## config.mk

```make
export PLATFORM = asap7
export DESIGN_NAME = dmem_arbiter_flat
export DESIGN_NICKNAME = d
export VERILOG_FILES = /design/src/rtl/dmem_arbiter_if.sv /design/src/rtl/dmem_arbiter.sv /design/src/flat_wrapper.sv
export SDC_FILE = /design/constraint.sdc
export NUM_CORES = 1
export LEC_CHECK = 0
export BUFFER_PORTS_ARGS = -buffer_cell BUFx3_ASAP7_75t_R
export CORE_UTILIZATION = 50
export CORNER = BC
export DETAILED_ROUTE_END_ITERATION = 8
export GPL_TIMING_DRIVEN = 1
export PLACE_DENSITY = 0.78
export SYNTH_ARGS = -nofsm -noshare
export SYNTH_HDL_FRONTEND = slang
export SYNTH_SLANG_ARGS = --single-unit
export TNS_END_PERCENT = 10
```

## constraint.sdc

```tcl
# times in ps, capacitances in fF
create_clock -name clk_i -period 250 [get_ports clk_i]
set_input_delay 25 -clock clk_i [delete_from_list [all_inputs] [get_ports clk_i]]
set_output_delay 25 -clock clk_i [all_outputs]
set_load 3 [all_outputs]
```

## src/rtl/dmem_arbiter_if.sv

```systemverilog
// Bus bundle between the data-memory arbiter and its two requesters
// (CPU MEM stage and DMA/loader) plus the single-port memory.
interface dmem_arbiter_if #(
    parameter int ADDR_W = 32,
    parameter int DATA_W = 32
);
    logic              cpu_req_i;
    logic              cpu_we_i;
    logic [ADDR_W-1:0] cpu_addr_i;
    logic [DATA_W-1:0] cpu_wdata_i;
    logic [DATA_W-1:0] cpu_rdata_o;
    logic              cpu_ack_o;
    logic              cpu_stall_o;

    logic              dma_req_i;
    logic              dma_we_i;
    logic [ADDR_W-1:0] dma_addr_i;
    logic [DATA_W-1:0] dma_wdata_i;
    logic [DATA_W-1:0] dma_rdata_o;
    logic              dma_ack_o;

    logic              mem_en_o;
    logic              mem_we_o;
    logic [ADDR_W-1:0] mem_addr_o;
    logic [DATA_W-1:0] mem_wdata_o;
    logic [DATA_W-1:0] mem_rdata_i;

    // Arbiter side: consumes requests, drives acks and the memory port.
    modport master (
        input  cpu_req_i, cpu_we_i, cpu_addr_i, cpu_wdata_i,
        output cpu_rdata_o, cpu_ack_o, cpu_stall_o,
        input  dma_req_i, dma_we_i, dma_addr_i, dma_wdata_i,
        output dma_rdata_o, dma_ack_o,
        output mem_en_o, mem_we_o, mem_addr_o, mem_wdata_o,
        input  mem_rdata_i
    );

    // Environment side: requesters and the memory itself.
    modport slave (
        output cpu_req_i, cpu_we_i, cpu_addr_i, cpu_wdata_i,
        input  cpu_rdata_o, cpu_ack_o, cpu_stall_o,
        output dma_req_i, dma_we_i, dma_addr_i, dma_wdata_i,
        input  dma_rdata_o, dma_ack_o,
        input  mem_en_o, mem_we_o, mem_addr_o, mem_wdata_o,
        output mem_rdata_i
    );
endinterface

```

## src/rtl/dmem_arbiter.sv

```systemverilog
// Data-memory arbiter: shares a single-port memory between the CPU MEM
// stage and a DMA/loader port, holds the memory enabled for MEM_LAT cycles
// per access, pulses a one-cycle ack afterwards and stalls the pipeline
// while a CPU request is outstanding. Keeps a saturating stall counter.
module dmem_arbiter #(
    parameter int ADDR_W   = 32,
    parameter int DATA_W   = 32,
    parameter int MEM_LAT  = 2,
    parameter int CPU_PRIO = 0,
    parameter int CNT_W    = 32
) (
    input  logic             clk_i,
    input  logic             rst_i,
    dmem_arbiter_if.master   bus,
    output logic             busy_o,
    output logic [CNT_W-1:0] stall_cnt_o
);

    localparam int               LAT_W    = (MEM_LAT > 1) ? $clog2(MEM_LAT) : 1;
    localparam logic [LAT_W-1:0] LAT_LOAD = LAT_W'(MEM_LAT - 1);
    localparam logic [LAT_W-1:0] LAT_ZERO = {LAT_W{1'b0}};
    localparam logic [LAT_W-1:0] LAT_ONE  = LAT_W'(1);

    localparam logic [1:0] ST_IDLE   = 2'd0;
    localparam logic [1:0] ST_ACCESS = 2'd1;
    localparam logic [1:0] ST_RESP   = 2'd2;

    localparam logic OWN_CPU = 1'b0;
    localparam logic OWN_DMA = 1'b1;

    localparam logic [CNT_W-1:0] CNT_MAX = {CNT_W{1'b1}};

    logic [1:0]        state_r;
    logic [LAT_W-1:0]  cnt_r;
    logic              owner_r;
    logic              last_owner_r;
    logic              we_r;
    logic [ADDR_W-1:0] addr_r;
    logic [DATA_W-1:0] wdata_r;
    logic              mem_en_r;
    logic              mem_we_r;
    logic              cpu_ack_r;
    logic              dma_ack_r;
    logic [DATA_W-1:0] cpu_rdata_r;
    logic [DATA_W-1:0] dma_rdata_r;
    logic [CNT_W-1:0]  stall_cnt_r;

    logic              req_any_s;
    logic              sel_owner_s;
    logic              sel_we_s;
    logic [ADDR_W-1:0] sel_addr_s;
    logic [DATA_W-1:0] sel_wdata_s;
    logic              start_s;
    logic              done_s;
    logic              stall_s;

    // Owner selection: single requester wins; on a tie either fixed CPU
    // priority or alternate away from the previous owner.
    always_comb begin
        sel_owner_s = OWN_CPU;
        req_any_s   = bus.cpu_req_i | bus.dma_req_i;
        if (bus.cpu_req_i && bus.dma_req_i) begin
            if (CPU_PRIO != 0) begin
                sel_owner_s = OWN_CPU;
            end else begin
                sel_owner_s = (last_owner_r == OWN_CPU) ? OWN_DMA : OWN_CPU;
            end
        end else if (bus.dma_req_i) begin
            sel_owner_s = OWN_DMA;
        end else begin
            sel_owner_s = OWN_CPU;
        end
    end

    // Request mux feeding the latch of the selected requester's command.
    always_comb begin
        sel_we_s    = 1'b0;
        sel_addr_s  = {ADDR_W{1'b0}};
        sel_wdata_s = {DATA_W{1'b0}};
        if (sel_owner_s == OWN_DMA) begin
            sel_we_s    = bus.dma_we_i;
            sel_addr_s  = bus.dma_addr_i;
            sel_wdata_s = bus.dma_wdata_i;
        end else begin
            sel_we_s    = bus.cpu_we_i;
            sel_addr_s  = bus.cpu_addr_i;
            sel_wdata_s = bus.cpu_wdata_i;
        end
    end

    assign start_s = (state_r == ST_IDLE) && req_any_s;
    assign done_s  = (state_r == ST_ACCESS) && (cnt_r == LAT_ZERO);
    assign stall_s = bus.cpu_req_i & ~cpu_ack_r;

    // Sequencer: IDLE -> ACCESS (MEM_LAT cycles) -> RESP -> IDLE.
    always_ff @(posedge clk_i) begin
        if (rst_i) begin
            state_r      <= ST_IDLE;
            cnt_r        <= LAT_ZERO;
            owner_r      <= OWN_CPU;
            last_owner_r <= OWN_DMA;
        end else begin
            case (state_r)
                ST_IDLE: begin
                    if (start_s) begin
                        state_r      <= ST_ACCESS;
                        cnt_r        <= LAT_LOAD;
                        owner_r      <= sel_owner_s;
                        last_owner_r <= sel_owner_s;
                    end
                end
                ST_ACCESS: begin
                    if (cnt_r == LAT_ZERO) begin
                        state_r <= ST_RESP;
                    end else begin
                        cnt_r <= cnt_r - LAT_ONE;
                    end
                end
                ST_RESP: begin
                    state_r <= ST_IDLE;
                end
                default: begin
                    state_r <= ST_IDLE;
                    cnt_r   <= LAT_ZERO;
                end
            endcase
        end
    end

    // Command latch: captured once at grant, requester inputs ignored after.
    always_ff @(posedge clk_i) begin
        if (rst_i) begin
            we_r    <= 1'b0;
            addr_r  <= {ADDR_W{1'b0}};
            wdata_r <= {DATA_W{1'b0}};
        end else if (start_s) begin
            we_r    <= sel_we_s;
            addr_r  <= sel_addr_s;
            wdata_r <= sel_wdata_s;
        end
    end

    // Memory strobes, registered so they are high exactly during ACCESS.
    always_ff @(posedge clk_i) begin
        if (rst_i) begin
            mem_en_r <= 1'b0;
            mem_we_r <= 1'b0;
        end else if (start_s) begin
            mem_en_r <= 1'b1;
            mem_we_r <= sel_we_s;
        end else if (done_s) begin
            mem_en_r <= 1'b0;
            mem_we_r <= 1'b0;
        end
    end

    // Response: one-cycle ack to the owner, read data held until next read.
    always_ff @(posedge clk_i) begin
        if (rst_i) begin
            cpu_ack_r   <= 1'b0;
            dma_ack_r   <= 1'b0;
            cpu_rdata_r <= {DATA_W{1'b0}};
            dma_rdata_r <= {DATA_W{1'b0}};
        end else begin
            cpu_ack_r <= 1'b0;
            dma_ack_r <= 1'b0;
            if (done_s) begin
                if (owner_r == OWN_DMA) begin
                    dma_ack_r <= 1'b1;
                    if (!we_r) begin
                        dma_rdata_r <= bus.mem_rdata_i;
                    end
                end else begin
                    cpu_ack_r <= 1'b1;
                    if (!we_r) begin
                        cpu_rdata_r <= bus.mem_rdata_i;
                    end
                end
            end
        end
    end

    // Saturating count of cycles the pipeline is stalled.
    always_ff @(posedge clk_i) begin
        if (rst_i) begin
            stall_cnt_r <= {CNT_W{1'b0}};
        end else if (stall_s && (stall_cnt_r != CNT_MAX)) begin
            stall_cnt_r <= stall_cnt_r + {{(CNT_W-1){1'b0}}, 1'b1};
        end
    end

    assign bus.cpu_ack_o   = cpu_ack_r;
    assign bus.dma_ack_o   = dma_ack_r;
    assign bus.cpu_rdata_o = cpu_rdata_r;
    assign bus.dma_rdata_o = dma_rdata_r;
    assign bus.cpu_stall_o = stall_s;
    assign bus.mem_en_o    = mem_en_r;
    assign bus.mem_we_o    = mem_we_r;
    assign bus.mem_addr_o  = addr_r;
    assign bus.mem_wdata_o = wdata_r;
    assign busy_o          = (state_r != ST_IDLE);
    assign stall_cnt_o     = stall_cnt_r;

endmodule

```

## src/flat_wrapper.sv

```systemverilog
// flat-port wrapper written by rule: the top's interface ports become plain ports
module dmem_arbiter_flat 
#(
    parameter int ADDR_W   = 32,
    parameter int DATA_W   = 32,
    parameter int MEM_LAT  = 2,
    parameter int CPU_PRIO = 0,
    parameter int CNT_W    = 32
)
  (clk_i, rst_i, busy_o, stall_cnt_o, bus_cpu_req_i, bus_cpu_we_i, bus_cpu_addr_i, bus_cpu_wdata_i, bus_cpu_rdata_o, bus_cpu_ack_o, bus_cpu_stall_o, bus_dma_req_i, bus_dma_we_i, bus_dma_addr_i, bus_dma_wdata_i, bus_dma_rdata_o, bus_dma_ack_o, bus_mem_en_o, bus_mem_we_o, bus_mem_addr_o, bus_mem_wdata_o, bus_mem_rdata_i);
  dmem_arbiter_if #(.ADDR_W(ADDR_W), .DATA_W(DATA_W)) bus_i ();
  input  logic clk_i;
  input  logic rst_i;
  output logic busy_o;
  output logic [CNT_W-1:0] stall_cnt_o;
  input wire logic [$bits(bus_i.cpu_req_i)-1:0] bus_cpu_req_i;
  input wire logic [$bits(bus_i.cpu_we_i)-1:0] bus_cpu_we_i;
  input wire logic [$bits(bus_i.cpu_addr_i)-1:0] bus_cpu_addr_i;
  input wire logic [$bits(bus_i.cpu_wdata_i)-1:0] bus_cpu_wdata_i;
  output wire logic [$bits(bus_i.cpu_rdata_o)-1:0] bus_cpu_rdata_o;
  output wire logic [$bits(bus_i.cpu_ack_o)-1:0] bus_cpu_ack_o;
  output wire logic [$bits(bus_i.cpu_stall_o)-1:0] bus_cpu_stall_o;
  input wire logic [$bits(bus_i.dma_req_i)-1:0] bus_dma_req_i;
  input wire logic [$bits(bus_i.dma_we_i)-1:0] bus_dma_we_i;
  input wire logic [$bits(bus_i.dma_addr_i)-1:0] bus_dma_addr_i;
  input wire logic [$bits(bus_i.dma_wdata_i)-1:0] bus_dma_wdata_i;
  output wire logic [$bits(bus_i.dma_rdata_o)-1:0] bus_dma_rdata_o;
  output wire logic [$bits(bus_i.dma_ack_o)-1:0] bus_dma_ack_o;
  output wire logic [$bits(bus_i.mem_en_o)-1:0] bus_mem_en_o;
  output wire logic [$bits(bus_i.mem_we_o)-1:0] bus_mem_we_o;
  output wire logic [$bits(bus_i.mem_addr_o)-1:0] bus_mem_addr_o;
  output wire logic [$bits(bus_i.mem_wdata_o)-1:0] bus_mem_wdata_o;
  input wire logic [$bits(bus_i.mem_rdata_i)-1:0] bus_mem_rdata_i;
  assign bus_i.cpu_req_i = bus_cpu_req_i;
  assign bus_i.cpu_we_i = bus_cpu_we_i;
  assign bus_i.cpu_addr_i = bus_cpu_addr_i;
  assign bus_i.cpu_wdata_i = bus_cpu_wdata_i;
  assign bus_cpu_rdata_o = bus_i.cpu_rdata_o;
  assign bus_cpu_ack_o = bus_i.cpu_ack_o;
  assign bus_cpu_stall_o = bus_i.cpu_stall_o;
  assign bus_i.dma_req_i = bus_dma_req_i;
  assign bus_i.dma_we_i = bus_dma_we_i;
  assign bus_i.dma_addr_i = bus_dma_addr_i;
  assign bus_i.dma_wdata_i = bus_dma_wdata_i;
  assign bus_dma_rdata_o = bus_i.dma_rdata_o;
  assign bus_dma_ack_o = bus_i.dma_ack_o;
  assign bus_mem_en_o = bus_i.mem_en_o;
  assign bus_mem_we_o = bus_i.mem_we_o;
  assign bus_mem_addr_o = bus_i.mem_addr_o;
  assign bus_mem_wdata_o = bus_i.mem_wdata_o;
  assign bus_i.mem_rdata_i = bus_mem_rdata_i;
  dmem_arbiter #(.ADDR_W(ADDR_W), .DATA_W(DATA_W), .MEM_LAT(MEM_LAT), .CPU_PRIO(CPU_PRIO), .CNT_W(CNT_W)) u_core (.clk_i(clk_i), .rst_i(rst_i), .bus(bus_i), .busy_o(busy_o), .stall_cnt_o(stall_cnt_o));
endmodule
```

==> flow_summary.json <==
{
  "fin_crit_sh": 0.9290,
  "synth_cell_type_count": 29,
  "path_max_fanout": 9,
  "start_kind": "flip-flop",
  "ant_nets": 0,
  "hold_class": "in2reg",
  "cp.required_ps": 302,
  "clockRootBuffer": "BUFx4",
  "die_area_sq_um": 299.2,
  "period_needed_ps": 232.2,
  "post_cts_resized": 0,
  "drtIter0Drc": 238,
  "cp.arrival_ps": 284,
  "die_w_um": 17.30,
  "area_growth_syn_to_layout_pct": 36.42,
  "synth_top_area_share": 0.4237,
  "max-slew-margin-rel": 0.5396,
  "hold_viol_final": 0,
  "start_util": 0.5082,
  "nets": 1510,
  "worstHoldStart": "bus_mem_rdata_i[13]",
  "io_pins": 332,
  "ys_top_cells_by_count": "INVx1 (179), DFFHQNx1 (170), OA211x2 (135)",
  "synth_cells": 961,
  "globalRouteTotalUtil": 0.1154,
  "yosysWarnings": 1,
  "setup_tns_ps": 0,
  "avgSynthCellArea_sq_um": 0.1218,
  "synth-main-ff-cell": "DFFHQNx1",
  "cts_tree": "built",
  "port_buffers": 331,
  "synth_seq_cells": 170,
  "wl_m4_um": 299,
  "synth_area_leaders": "DFFHQNx1 (42%), OA211x2 (13%), AND2x2 (10%), OR3x1 (7.0%), INVx1 (6.7%)",
  "routabilityCongestion": 0.5575,
  "post-place-ws_ps": 22.37,
  "finalMaxSlewViolations": 0,
  "vias_per_cell": 6.756,
  "end_kind": "flip-flop",
  "cts_setup_buffers": 0,
  "yosysMostFrequentCell": "INVx1",
  "reg2reg_from": "u_core.stall_cnt_o[2]$_SDFFE_PP0P_",
  "max_freq_ghz": 4.306,
  "p_per_area_nw_per_um2": 18570,
  "overflow": 0,
  "grt_max_degree": 66,
  "whs_ps": 5.206,
  "peakVddDrop_uv": 7898,
  "layout-drive-gt1-share": 0.5586,
  "synth_fp_nets": 1127,
  "wl_m2_um": 1058,
  "drt-total-wl_um": 2902,
  "clock_skew_ps": 5.471,
  "n_antenna_cell": 0,
  "hold_buffers": 70,
  "route.detailed.drc": 0,
  "rows": 56,
  "cap_viol_max_count": 0,
  "ys_seq_area_frac": 0.4237,
  "grt_pass1_vias": 9485,
  "insertion_delay_ps": 64,
  "p_leak_nw": 110.2,
  "dpl.hpwl_um": 2135,
  "wl_m3_um": 1312,
  "worst_slew_pin_slew_ps": 147.3,
  "cts.clk_slew.worst_paths_ps": 17,
  "drt-pass1-iter-count": 3,
  "setup_slack_ps": 17.76,
  "crit_type": "reg2reg",
  "cts_buffers": 17,
  "synth_area_sq_um": 117.0,
  "synth-async-reset-ratio": 0,
  "rsz0062_at_grt": "no",
  "setup.worst_path.start": "u_core.stall_cnt_o[2]$_SDFFE_PP0P_",
  "cts.path.max_buffers": 2,
  "run_status": "complete, no violations",
  "routedWlPerCell_um": 1.975,
  "yosys.area.top_type": "DFFHQNx1",
  "htree_levels": 4,
  "vias": 9925,
  "setup_viol": 0,
  "die_h_um": 17.30,
  "coreArea_sq_um": 230.2,
  "grt_pass1_wl_um": 4540,
  "clock_sinks": 170
}
==> cell usage in the layout (no fill, tap or decap), types with 2 or more instances in the layout <==
master        instances
OR3x2                 2
AOI21x1               7
OR5x1                 9
CKINVDCx5p33          3
BUFx2                71
INVx3                 2
OR4x1                23
NOR3x1                4
BUFx6f               10
CKINVDCx6p67          2
AND2x2              134
BUFx10               16
INVx6                 2
NAND2x1              72
DFFHQNx1            170
BUFx24                3
OR2x2                 8
NOR2x1                2
AOI211x1              7
OA211x2             135
OAI21x1              11
AO21x1                7
OR3x1                91
BUFx3               352
OA21x2                9
INVx1               178
AND3x1               14
AOI221x1              2
OR4x2                 2
==> per-layer routing <==
| layer | share of wire | GRT usage | vias up |
|---|---|---|---|
| M1 | - | - | 3934 |
| M4 | 0.10 | 0.03724 | 239 |
| M3 | 0.45 | 0.2204 | 703 |
| M2 | 0.36 | 0.2545 | 5049 |
| M5 | 0.080 | 0.05646 | 0 |
| M6 | 0 | 0 | 0 |
| M7 | 0 | 0 | - |
==> final timing paths <==
| check | endpoint | slack [ps] | cells after the start |
|---|---|---|---|
| min reg2reg | u_core.bus.cpu_ack_o$_SDFF_PP0_ | 40 | 1 |
| max | u_core.stall_cnt_o[29]$_SDFFE_PP0P_ | 18 | 5 |
| max reg2reg | u_core.stall_cnt_o[29]$_SDFFE_PP0P_ | 18 | 5 |
| min | u_core.bus.cpu_rdata_o[13]$_SDFFE_PP0P_ | 5 | 4 |
==> critical path, stage by stage, from the launching register on <==
cell and delay [ps]:
DFFHQNx1 45, OR3x1 40, OR4x1 48, OR5x1 46, OR4x1 31, OAI21x1 6
==> flip-flops by register name, summed over array words and instances, names as in the netlist, 2 cells and up <==
signal / flops
u_core.bus.dma_rdata_o: 32
u_core.bus.mem_wdata_o: 32
u_core.bus.mem_addr_o: 32
u_core.stall_cnt_o: 32
u_core.bus.cpu_rdata_o: 32
u_core.state_r: 2
==> kinds of logic (layout without fill, tap and decap cells) <==
group / Yosys count / in the layout / share of synthesized area
AOI/OAI and AO/OA: 181 / 181 / 0.1837
buffers and inverters: 247 / 643 / 0.1125
and+or+nand+nor: 363 / 363 / 0.2801
DFF: 170 / 170 / 0.4237
==> area by class of cell <==
cell class / instances / area (sq um)
Fill cell: 1203 / 70.63
Multi-Input combinational cell: 544 / 54.30
Sequential cell: 170 / 49.57
Timing Repair Buffer: 432 / 37.35
Inverter: 179 / 7.844
Clock buffer: 21 / 4.753
Tap cell: 112 / 3.266
Clock inverter: 11 / 2.537
==> power breakdown <==
group	internal, mW	total (mW)	switching, mW
combinational	0.396	0.721	0.326
sequential	1.15	1.19	0.0386
clock	0.584	1.05	0.466
total	2.13	2.96	0.830
==> metrics by stage <==
step	cell area (sq um)	utilization	std cells	power (mW)
after floorplan	117.0	-	961	1.677
after global placement	147.2	0.6394	1367	1.916
after detailed placement	147.2	0.6394	1367	1.920
after CTS	159.6	0.6933	1469	2.971
after global routing	159.6	0.6933	1469	3.034
final	159.6	0.6933	1469	2.963
Note: power is estimated with default switching activity, not from simulation.
